**config.mk**
```make
export PLATFORM = asap7
export DESIGN_NAME = mant_div_24
export DESIGN_NICKNAME = d
export VERILOG_FILES = /design/src/rtl/mant_div_24.sv
export SDC_FILE = /design/constraint.sdc
export NUM_CORES = 1
export LEC_CHECK = 0
export ABC_AREA = 1
export BUFFER_PORTS_ARGS = -buffer_cell BUFx2_ASAP7_75t_R
export CAP_MARGIN = 10
export CORE_UTILIZATION = 32
export CORNER = WC
export CTS_BUF_LIST = BUFx8_ASAP7_75t_R BUFx16f_ASAP7_75t_R
export CTS_CLUSTER_DIAMETER = 20
export CTS_CLUSTER_SIZE = 40
export DETAILED_ROUTE_END_ITERATION = 6
export PLACE_DENSITY = 0.47
export SYNTH_ARGS = -nofsm -noshare
export SYNTH_HDL_FRONTEND = slang
export SYNTH_SLANG_ARGS = --single-unit
```
**constraint.sdc**
```tcl
# times in ps, capacitances in fF
create_clock -name clk -period 690 [get_ports clk]
set_input_delay 34.5 -clock clk [delete_from_list [all_inputs] [get_ports clk]]
set_output_delay 34.5 -clock clk [all_outputs]
set_load 2 [all_outputs]
```
**src/rtl/mant_div_24.sv**
```systemverilog
// mant_div_24: sequential radix-2 restoring mantissa divider with start/done handshake
module mant_div_24 #(
    parameter int DATA_WIDTH = 24
) (
    input  logic                  clk,
    input  logic                  rst,
    input  logic                  start,
    input  logic [DATA_WIDTH-1:0] dividend,
    input  logic [DATA_WIDTH-1:0] divisor,
    output logic                  busy,
    output logic                  done,
    output logic [DATA_WIDTH:0]   quotient,
    output logic [DATA_WIDTH-1:0] remainder,
    output logic                  sticky,
    output logic                  dbz,
    output logic                  ovf
);
    localparam int W = DATA_WIDTH;

    typedef enum logic [1:0] {IDLE, RUN, DONE} state_t;

    state_t         state, state_nxt;
    logic [4:0]     cnt;
    logic [W:0]     r;
    logic [W-1:0]   d;
    logic [W-1:0]   qs;
    logic [W+1:0]   t;
    logic [W:0]     r_nxt;
    logic           q_bit, last, accept, is_dbz, is_ovf;

    // R < 2*D holds every iteration, so W+1 bits of R plus a sign bit suffice for the trial subtract
    assign t      = {1'b0, r} - {2'b0, d};
    assign q_bit  = ~t[W+1];
    assign r_nxt  = q_bit ? t[W:0] : r;
    assign last   = cnt == 5'd0;
    assign accept = start && (state == IDLE || state == DONE);
    assign is_dbz = divisor == '0;
    assign is_ovf = !is_dbz && ({1'b0, dividend} >= {divisor, 1'b0});
    assign busy   = state == RUN;
    assign done   = state == DONE;

    // state register
    always_ff @(posedge clk or posedge rst) begin
        if (rst) state <= IDLE;
        else     state <= state_nxt;
    end

    // next state: early exits skip RUN, DONE lasts one cycle unless restarted
    always_comb begin
        state_nxt = state;
        if (accept)              state_nxt = (is_dbz || is_ovf) ? DONE : RUN;
        else if (state == RUN)   state_nxt = last ? DONE : RUN;
        else if (state == DONE)  state_nxt = IDLE;
    end

    // iteration datapath; result registers load only on entry to DONE
    always_ff @(posedge clk or posedge rst) begin
        if (rst) begin
            cnt       <= '0;
            r         <= '0;
            d         <= '0;
            qs        <= '0;
            quotient  <= '0;
            remainder <= '0;
            sticky    <= 1'b0;
            dbz       <= 1'b0;
            ovf       <= 1'b0;
        end else if (accept) begin
            dbz <= is_dbz;
            ovf <= is_ovf;
            if (is_dbz || is_ovf) begin
                quotient  <= '1;
                remainder <= dividend;
                sticky    <= 1'b1;
            end else begin
                r   <= {1'b0, dividend};
                d   <= divisor;
                qs  <= '0;
                cnt <= 5'(W);
            end
        end else if (state == RUN) begin
            r   <= last ? r_nxt : {r_nxt[W-1:0], 1'b0};
            qs  <= {qs[W-2:0], q_bit};
            cnt <= cnt - 5'd1;
            if (last) begin
                quotient  <= {qs, q_bit};
                remainder <= r_nxt[W-1:0];
                sticky    <= |r_nxt;
            end
        end
    end
endmodule

```
* Word level (Yosys, flattened, before mapping) *
Index checks and enable logic that the tools add are counted.

operators by class
  add/subtract/negate cells = 2
  $lt $le $gt $ge = 1
  equal/unequal tests = 4
  mux-type cells = 28
  bitwise logic cells = 2
  reduce and logical (&&, ||, !) cells = 15

operator list
  kind                   count
  $mux W25               9
  $mux W24               7
  $sub A25 B24 Y26       1
  $ge A24 B25 Y1         1
  $reduce_or A25 Y1      1
  $logic_not A24 Y1      1
  $mux W5                3
  $mux W2                5
  $logic_not A5 Y1       1
  $sub A5 B1 Y5 const B  1
  $mux W1                4
  $reduce_and A2 Y1      2
  $reduce_bool A2 Y1     2
  $reduce_and A3 Y1      1
  $reduce_bool A3 Y1     1
  $eq A2 B1 Y1 const B   1
  $eq A2 B2 Y1 const B   1
  $logic_and A1 B1 Y1    2
  $logic_not A2 Y1       1
  $logic_or A1 B1 Y1     2
  $ne A2 B1 Y1 const B   1
  $ne A2 B2 Y1 const B   1
  $not A1 Y1             2
  $logic_not A1 Y1       1

word-level totals
  register bits after elaboration = 132
  input port bits = 51
  output and inout bits = 54
  word-level logic and storage cells = 62

* Longest topological paths before layout *
Gate-level depths: netlist of run 1.

  depth in word-level cells = 6
  mapped depth = 18
  mapped depth without buffers = 17

* Least setup slack after synthesis of run 1 *
No wires, ideal clock.

  path kind = reg-to-reg
  start point = reg r[15]
  end point = reg sticky
  arrival = 613.3 ps
  required time = 653.8 ps
  slack = 40.5 ps
  stages on the path, launching flop included = 15
  buffers on the path = 1
  path through = DFFASRHQNx1 XOR2x1 NOR2x2 NAND2x1 OAI21x1 AOI21x1 INVx4 NOR2x2 BUFx12f OAI21x1 NAND2x2 NOR3x1 NAND2x1 NOR2x1 AOI21x1

between the ends
  word-level cells in the longest chain between the ends = 6

RTL lines
  element                 line  RTL
  from (decl)             24    logic [W:0] r;
  from (signal assigned)  76    r <= {1'b0, dividend};
  from (signal assigned)  82    r <= last ? r_nxt : {r_nxt[W-1:0], 1'b0};
  $sub A25 B24 Y26        32    assign t = {1'b0, r} - {2'b0, d};
  $mux W25 (*)            34    assign r_nxt = q_bit ? t[W:0] : r;
  $reduce_or A25 Y1 (*)   88    sticky <= |r_nxt;
  $mux W1 (*)             85    if (last) begin
  $mux W1 (*)             81    end else if (state == RUN) begin
  $mux W1 (*)             68    end else if (accept) begin
  to (signal assigned)    88
  to (decl)               14    output logic sticky,

Mark *: on every way between the ends. The rest lies on a longest branch, timed or not. The select of a mux whose other input is x is not followed.
A chain may end at the register's enable or synchronous reset.

* Final worst setup path of run 1 *
  start point = reg r[8]
  end point = reg sticky

Same word-level chain as after synthesis.

==> results of run 1 <==
## kinds of logic (layout without fill, tap and decap cells)
| group | count (synthesis) | count (layout) |
|---|---|---|
| buf+inv | 240 | 458 |
| simple gates | 346 | 347 |
| xor+xnor | 57 | 57 |
| fa+ha+maj | 4 | 4 |
| flops | 132 | 132 |
| other cells | 1 | 132 |
| compound gates | 357 | 357 |
## how the worst max path moves through the flow
stage / to / slack (ps) / startpoint
final: sticky$_DFFE_PP0P_ / 25 / r[8]$_DFFE_PP0P_
after CTS: sticky$_DFFE_PP0P_ / 6 / r[10]$_DFFE_PP0P_
after detailed placement: sticky$_DFFE_PP0P_ / 10 / r[10]$_DFFE_PP0P_
after global routing: sticky$_DFFE_PP0P_ / -0.5 / r[8]$_DFFE_PP0P_
after floorplan: cnt[0]$_DFFE_PP0P_ / 28 / rst
after global placement: sticky$_DFFE_PP0P_ / 18 / r[10]$_DFFE_PP0P_
## sequential cells by signal, summed over array words and instances (netlist names), 2 cells and up
signal	flops
quotient	25
r	25
d	24
qs	24
remainder	24
cnt	5
state	2
## final cells by class
| cell class | count | area share [%] |
|---|---|---|
| Multi-Input combinational cell | 765 | 46.5 |
| Tap cell | 156 | 2.60 |
| Inverter | 189 | 4.84 |
| Sequential cell | 132 | 28.6 |
| Tie cell | 132 | 3.30 |
| Clock buffer | 18 | 3.14 |
| Clock inverter | 14 | 0.959 |
| Timing Repair Buffer | 237 | 10.1 |
## metrics by stage
stage                     setup WS, ps  cell area [sq um]  utilization [%]
after global routing            -0.464                175             39.2
after CTS                         5.75                173             38.9
final                             25.4                175             39.2
after floorplan                   27.7                150                -
after global placement            17.5                162             36.3
after detailed placement          9.67                162             36.3
## worst max-delay path, stage by stage (launching register included)
cell	delay [ps]
DFFASRHQNx1	113
XNOR2x2	69
NAND2x1	33
NOR2x1	32
INVx1	27
OAI21x1	37
NAND2x2	23
NAND2x2	62
NAND2x1	31
NAND2x1	45
NOR2x1	34
NAND2x1	30
NOR2x1	23
NAND2x1	22
NOR2x1	20
AOI21x1	18
## placed cells by master (no fill, tap or decap), types with 3 or more instances in the layout
master	synthesis	layout
BUFx2	40	229
INVx1	186	182
NOR2x1	137	137
DFFASRHQNx1	132	132
TIEHIx1	1	132
AO21x1	125	125
NAND2x1	108	108
OAI21x1	90	90
AOI21x1	67	67
AND2x2	35	35
XOR2x2	35	35
AND3x1	24	24
AO22x1	24	24
XNOR2x2	18	18
OA21x2	17	17
BUFx16f	0	16
AO221x1	10	10
OAI22x1	9	9
NAND3x1	8	8
AOI22x1	7	7
NOR2x2	6	7
NAND2x2	7	7
OR2x2	6	6
INVx4	1	6
INVx2	2	5
INVx3	0	5
AOI221x1	4	4
OR3x1	4	4
MAJx2	3	3
XOR2x1	3	3
OR4x1	3	3
OR5x1	3	3
NOR3x1	3	3
INVx6	0	3
BUFx3	5	3
## repair_timing
item,4_1_cts,5_1_grt
setup buffers,0,15
hold buffers,60,0
gates resized for setup,0,4
hold endpoints to repair,91,0
setup endpoints to repair,0,11
## routing by layer
layer	up-vias	track usage (%)
M1	4203	-
M2	6267	21.8
M3	471	17.9
M4	72	2.46
M5	0	1.44
M6	0	0
M7	-	0
==> results.sh, run 1 <==
export IMPL_status="finished clean"
export IMPL_min_to="d[13]$_DFFE_PP0P_"
export IMPL_hp_class="primary input to flop"
export IMPL_r2r_start="r[8]$_DFFE_PP0P_"
export IMPL_regArea_sq_um=50.0
export IMPL_fin_cells=1643
export IMPL_drtAntennaViolNets=0
export IMPL_fin_nets=1526
export IMPL_core_sq_um=446
export IMPL_gp_congestion=0.589
export IMPL_yosysSeqAreaShare_pct=34.8
export IMPL_worstHoldStart="divisor[13]"
export IMPL_highest_layer="M5"
export IMPL_reg2regPathDepth=15
export IMPL_overflow=0
export IMPL_h_tree_depth=4
export IMPL_port_buffers=104
export IMPL_grt_max_degree=57
export IMPL_cts_root_buf="BUFx8"
export IMPL_synthCells=1137
export IMPL_r2r_slack_ps=25
export IMPL_multi_input_area_sq_um=81.2
export IMPL_max_cap_violations=0
export IMPL_clk_latency_ps=118
export IMPL_setup_tns_ps=0
export IMPL_yosys_top_cells_count="INVx1 (186), NOR2x1 (137), DFFASRHQNx1 (132), AO21x1 (125), NAND2x1 (108)"
export IMPL_fmax_mhz=1500
export IMPL_clk_pin_slew_ps=20
export IMPL_dr_pass1_iters=4
export IMPL_num_fill_cells=2359
export IMPL_die_h_um=23.2
export IMPL_required_ps=768
export IMPL_row_count=78
export IMPL_routed_wl_um=3940
export IMPL_synthSimpleGateAreaFrac_pct=22.2
export IMPL_clock_path_buffers=2
export IMPL_tightestPinTransition_ps=252
export IMPL_cts_buffers=17
export IMPL_worstPathMaxFanout=13
export IMPL_drt_iter0_drc=185
export IMPL_timing_rr_end="sticky$_DFFE_PP0P_"
export IMPL_synth_area_sq_um=144
export IMPL_synth_compound_area_share_pct=27.3
export IMPL_relSlewSlack_pct=21.2
export IMPL_fin_skew_ps=12.0
export IMPL_report_final_hold_viol_count=0
export IMPL_wl_m3_um=1910
export IMPL_cts_tree="done"
export IMPL_async_flop_share_pct=100
export IMPL_drc=0
export IMPL_die_area_sq_um=539
export IMPL_yosysTopAreaCell="DFFASRHQNx1"
export IMPL_yosysTopAreaCellShare_pct=34.8
export IMPL_start_util_pct=32.3
export IMPL_placed_cells=1535
export IMPL_wl_per_cell_um=2.40
export IMPL_wl_m4_um=287
export IMPL_synth_comb_area_leader="compound AO/OA/AOI/OAI gates"
export IMPL_synth_fa_ha_area_share_pct=0.415
export IMPL_layout_area_overhead_vs_synth_pct=21.5
export IMPL_fp_dieW_um=23.2
export IMPL_report_final_slew_viol_count=0
export IMPL_grt_pass1_vias=9899
export IMPL_ios=105
export IMPL_yosysMostFrequentCell="INVx1"
export IMPL_period_share_pct=96.3
export IMPL_hold_slack_ps=4.07
export IMPL_whs_path_depth=3
export IMPL_vias=11000
export IMPL_hpwl_um=3070
export IMPL_finalSetupViolations=0
export IMPL_finalCriticalPeriod_ps=665
export IMPL_syn_avg_cell_area_sq_um=0.127
export IMPL_grt_pass1_wl_um=5850
export IMPL_ys_ff_latch=132
export IMPL_wirelength_m2_um=1670
export IMPL_viasPerCell=6.70
export IMPL_yosysWarnings=1
export IMPL_synth_xor_area_share_pct=6.39
export IMPL_ys_types=42
export IMPL_grtUsageTotal_pct=8.93
export IMPL_drive_above_1_share_pct=27.4
export IMPL_synthTopCellsByArea="DFFASRHQNx1 (35%), NOR2x1 (8.3%), AO21x1 (7.6%), OAI21x1 (7.3%), NAND2x1 (6.6%)"
export IMPL_num_antenna_cells=0
export IMPL_end_kind="flop"
export IMPL_cp_arrival_ps=743
export IMPL_synth_ff_type="DFFASRHQNx1"
export IMPL_critical_path_startpoint_type="flop"
export IMPL_path_class="flop to flop"
export IMPL_clock_sinks=132
Power of run 1 is left out: the tool's default activity adds up to more than one toggle a clock period on the data nets, which glitch-free logic cannot reach.
==> inputs of run 2 (changes only) <==
Settings changed: REMOVE_ABC_BUFFERS from default to 1.
==> run 2 against run 1 <==
Cell count decreased by 0.12%. Non-clock buffer count is 1 lower. Via count barely moved. Flip-flop and latch count unchanged. Final area grew 0.32%. First-iteration DRC count decreased by 21%. Count of clock-buffer cells in the layout grew 2. Register-to-register slack about the same. Core utilization grew 0.12 points. Critical endpoint unchanged.
==> results.sh, run 2 (synthesized netlist as in run 1, its figures left out) <==
export IMPL_clock_sinks=132
export IMPL_period_share_pct=96.2
export IMPL_report_final_hold_viol_count=0
export IMPL_die_h_um=23.2
export IMPL_cts_tree="done"
export IMPL_required_ps=769
export IMPL_wl_per_cell_um=2.40
export IMPL_hpwl_um=3030
export IMPL_slowest_delay_ps=108
export IMPL_status="finished clean"
export IMPL_path_class="flop to flop"
export IMPL_num_antenna_cells=0
export IMPL_clk_pin_slew_ps=20
export IMPL_grtUsageTotal_pct=8.97
export IMPL_grt_pass1_wl_um=5820
export IMPL_rsz0062_at_grt="no"
export IMPL_cts_root_buf="BUFx8"
export IMPL_slowest_stage="DFFASRHQNx1"
export IMPL_cp_arrival_ps=742
export IMPL_report_final_slew_viol_count=0
export IMPL_drive_above_1_share_pct=27.4
export IMPL_grt_max_degree=63
export IMPL_dr_pass1_iters=4
export IMPL_grt_pass1_vias=9849
export IMPL_fin_skew_ps=16.3
export IMPL_hp_class="primary input to flop"
export IMPL_max_cap_violations=0
export IMPL_viasPerCell=6.71
export IMPL_cp_num_buf_inv=4
export IMPL_clock_path_buffers=2
export IMPL_ios=105
export IMPL_crit_path_cell_trace="INVx1, NAND2x1, AOI21x1, AOI21x1, OAI21x1, AOI21x1, INVx4, NOR2x2, BUFx3, BUFx6f, OAI21x1, NOR2x1, NAND2x1, NOR2x1, NAND2x1, NOR2x1, AOI21x1"
export IMPL_fin_nets=1524
export IMPL_top_regs="quotient x25, r x25"
export IMPL_die_area_sq_um=539
export IMPL_layout_area_overhead_vs_synth_pct=21.9
export IMPL_core_sq_um=446
export IMPL_drc=0
export IMPL_port_buffers=104
export IMPL_fmax_mhz=1510
export IMPL_crit_top_cell="AOI21x1"
export IMPL_start_util_pct=32.3
export IMPL_row_count=78
export IMPL_clk_latency_ps=123
export IMPL_routed_wl_um=3940
export IMPL_hold_slack_ps=5.83
export IMPL_layout_common_cells="BUFx2 (218), INVx1 (181), NOR2x1 (137)"
export IMPL_critical_path_startpoint_type="flop"
export IMPL_drt_iter0_drc=146
export IMPL_finalCriticalPeriod_ps=664
export IMPL_gp_congestion=0.591
export IMPL_relSlewSlack_pct=27.2
export IMPL_layout_commonest_cell="BUFx2"
export IMPL_finalSetupViolations=0
export IMPL_vias=11000
export IMPL_h_tree_depth=4
export IMPL_end_kind="flop"
export IMPL_crit_family="simple AND/OR/NAND/NOR gates"
export IMPL_worstPathMaxFanout=5
export IMPL_overflow=0
export IMPL_num_fill_cells=2381
export IMPL_fp_dieW_um=23.2
export IMPL_tightestPinTransition_ps=233
export IMPL_cts_buffers=17
export IMPL_drtAntennaViolNets=0
run 2: cell count changes in the layout (fill, tap and decap cells not counted), sizes merged:
cell,before,now
INV,201,198
NOR2,144,143
BUF,255,256
CKINVDC,2,3
run 2: worst register-to-register path: stages (launching register included):
cell and delay, ps:
DFFASRHQNx1 108, INVx1 50, NAND2x1 33, AOI21x1 32, AOI21x1 35, OAI21x1 28, AOI21x1 35, INVx4 21
NOR2x2 30, BUFx3 38, BUFx6f 29, OAI21x1 37, NOR2x1 30, NAND2x1 23, NOR2x1 26, NAND2x1 27
NOR2x1 19, AOI21x1 18
run 2: layer usage:
layer,wire length (um),GRT usage (%)
M2,1740,22.2
M3,1870,17.4
M4,235,2.15
M5,86,2.27
M6,0,0
M7,0,0
run 2: path summary, 6_finish.rpt:
kind / depth (start not counted) / from / slack [ps] / to
hold reg to reg: 1 / quotient[23]$_DFFE_PP0P_ / 82 / quotient[23]$_DFFE_PP0P_
setup reg to reg: 17 / r[18]$_DFFE_PP0P_ / 26 / sticky$_DFFE_PP0P_
hold / removal: 4 / dividend[2] / 6 / remainder[2]$_DFFE_PP0P_
setup / recovery: 17 / r[18]$_DFFE_PP0P_ / 26 / sticky$_DFFE_PP0P_
min in group asynchronous: 4 / rst / 11 / quotient[10]$_DFFE_PP0P_
max in group asynchronous: 5 / rst / 471 / qs[17]$_DFFE_PP0P_
run 2: per-stage QoR:
stage	cells	instance area [sq um]	TNS, ps	setup slack, ps	utilization [%]
CTS	1624	174	0	2.94	39.0
global route	1641	175	0	0.380	39.3
finish	1641	175	0	26.2	39.3
global placement	1528	162	0	16.9	36.3
detailed placement	1528	162	0	9.48	36.3
floorplan	1217	145	-50693	-550	-
run 2: area by class of cell:
cell class	instances	area, sq um	area share [%]
well taps	156	4.55	2.59
multi-input cells	764	81.1	46.2
tie cells	132	5.77	3.29
flip-flops and latches	132	50.0	28.5
repair buffers	236	17.8	10.2
clock buffers	20	5.83	3.33
clock inverters	12	1.78	1.01
inverters	189	8.46	4.82
run 2: what timing repair did:
item	4_1_cts	5_1_grt
setup buffers	0	16
setup endpoints to repair	0	10
hold buffers	64	1
endpoints found under the hold margin	94	1
gates resized for setup	0	3
Power of run 2 is left out for the same reason.
==> inputs of run 3 (changes only) <==
Settings changed: BUFFER_PORTS_ARGS -buffer_cell BUFx2_ASAP7_75t_R to default, DONT_BUFFER_PORTS from default to 1, PLACE_DENSITY 0.47 to 0.45.
==> run 3 against run 2 <==
Maximum frequency decreased by 0.87%. Routed wire length increased by 6.1%. Count of clock-buffer cells in the layout decreased by 2. Via count increased by 1.2%. Final area decreased by 1.4%. Non-clock buffer count decreased by 21. Die area unchanged. Cell count decreased by 1.3%. Critical path type unchanged.
==> results.sh, run 3 (synthesized netlist as in run 1, its figures left out) <==
export IMPL_row_count=78
export IMPL_grt_busiest_layer="M2"
export IMPL_h_tree_depth=4
export IMPL_m4_usage_pct=3.06
export IMPL_reg2regPathDepth=16
export IMPL_critical_path_startpoint_type="flop"
export IMPL_vias=11100
export IMPL_status="finished clean"
export IMPL_clock_sinks=132
export IMPL_layout_commonest_cell="BUFx2"
export IMPL_finalSetupViolations=0
export IMPL_die_h_um=23.2
export IMPL_fin_area_sq_um=173
export IMPL_final_core_util_pct=38.8
export IMPL_slowest_delay_ps=116
export IMPL_hp_class="primary input to flop"
export IMPL_rsz0062_at_grt="yes"
export IMPL_clock_path_buffers=2
export IMPL_required_ps=771
export IMPL_fp_dieW_um=23.2
export IMPL_drt_iter0_drc=189
export IMPL_report_final_hold_viol_count=0
export IMPL_fmax_mhz=1490
export IMPL_cts_buffers=17
export IMPL_multi_input_area_sq_um=81.2
export IMPL_use_m2_pct=22.9
export IMPL_path_class="flop to flop"
export IMPL_worstPathMaxFanout=15
export IMPL_crit_top_cell="NOR2x1"
export IMPL_cp_arrival_ps=751
export IMPL_start_util_pct=32.3
export IMPL_viasPerCell=6.88
export IMPL_core_sq_um=446
export IMPL_dr_pass1_iters=3
export IMPL_ios=105
export IMPL_die_area_sq_um=539
export IMPL_end_kind="flop"
export IMPL_gp_congestion=0.580
export IMPL_port_buffers=0
export IMPL_clk_latency_ps=119
export IMPL_setup_slack_ps=20.4
export IMPL_finalCriticalPeriod_ps=670
export IMPL_dp_slack_ps=6.20
export IMPL_slowest_stage="DFFASRHQNx1"
export IMPL_placed_cells=1419
export IMPL_fin_cells=1619
export IMPL_max_cap_violations=0
export IMPL_crit_path_cell_trace="XOR2x2, NOR2x1, NAND2x1, NOR2x1, NAND2x1, INVx2, NAND2x2, NAND2x2, BUFx5, NOR2x1, AOI21x1, NOR2x1, OAI21x1, BUFx2, OAI21x1, BUFx2"
export IMPL_relSlewSlack_pct=19.0
export IMPL_placedInstanceArea_sq_um=153
export IMPL_r2r_slack_ps=20
export IMPL_num_fill_cells=2371
export IMPL_report_final_slew_viol_count=0
export IMPL_grt_max_degree=55
export IMPL_layout_area_overhead_vs_synth_pct=20.1
export IMPL_layout_common_cells="BUFx2 (201), INVx1 (182), NOR2x1 (137)"
export IMPL_overflow=0
export IMPL_drive_above_1_share_pct=26.2
export IMPL_drtAntennaViolNets=0
export IMPL_fin_skew_ps=10.3
export IMPL_top_regs="quotient x25, r x25"
export IMPL_clk_pin_slew_ps=19
export IMPL_num_antenna_cells=0
export IMPL_cts_root_buf="BUFx8"
export IMPL_cts_tree="done"
export IMPL_grtUsageTotal_pct=9.52
export IMPL_routed_wl_um=4180
export IMPL_grt_pass1_vias=9878
export IMPL_fin_nets=1504
export IMPL_grt_pass1_wl_um=6110
export IMPL_wl_per_cell_um=2.58
export IMPL_tightestPinTransition_ps=259
export IMPL_period_share_pct=97.0
export IMPL_m3_usage_pct=18.3
export IMPL_regArea_sq_um=50.0
export IMPL_hpwl_um=3010
export IMPL_drc=0
export IMPL_whs_path_depth=4
[run 3: changes by cell type in the layout (fill, tap and decap cells not counted)]
cell          before  now
INVx1            181  182
CKINVDCx6p67       1    0
NOR2x2             6    7
CKINVDCx5p33       2    1
INVx6              1    0
INVx3              1    2
INVx4              6    5
BUFx6f             5    2
BUFx3             10    9
BUFx2            218  201
INVx5              2    4
BUFx8              4    2
[run 3: worst paths after layout]
path,end,startpoint
max,remainder[21]$_DFFE_PP0P_,r[14]$_DFFE_PP0P_
min,d[4]$_DFFE_PP0P_,divisor[4]
max reg2reg,remainder[21]$_DFFE_PP0P_,r[14]$_DFFE_PP0P_
min reg2reg,quotient[24]$_DFFE_PP0P_,quotient[24]$_DFFE_PP0P_
max in group asynchronous,d[12]$_DFFE_PP0P_,rst
min in group asynchronous,quotient[5]$_DFFE_PP0P_,rst
[run 3: metal layers]
metal  wire, um  share of wire, %
M7            0                 0
M6            0                 0
M5          110               2.6
M4          314               7.5
M3         1960                47
M2         1790                43
[run 3: layout make-up]
type,count,share of cell area (%)
inverter,189,4.89
multi-input combinational,765,47.0
clock inverter,12,0.709
timing repair buffer,215,9.30
clock buffer,18,3.17
tie,132,3.34
sequential,132,28.9
tap,156,2.63
[run 3: through the flow]
step | hold WS [ps] | setup TNS, ps
2_1_floorplan | 44.7 | -50693
3_3_place_gp | 45.6 | 0
3_5_place_dp | 46.2 | 0
4_1_cts | 0.0490 | 0
5_1_grt | -0.179 | -12.1
6_report | 6.81 | 0
[run 3: timing repair]
action | 4_1_cts | 5_1_grt
cloned | 0 | 1
setup endpoints to repair | 1 | 14
hold buffers | 138 | 0
pin swaps | 1 | 3
setup buffers | 1 | 30
hold endpoints to repair | 112 | 0
[run 3: critical path, delay by kind of cell, from the launching register on]
| family | cells | cell delay, ps |
|---|---|---|
| DFF | 1 | 116 |
| xor gates and xnor gates | 1 | 67 |
| and+or+nand+nor | 8 | 235 |
| AOI/OAI and AO/OA | 3 | 60 |
| buffers and inverters | 4 | 147 |
Power of run 3 is left out for the same reason.
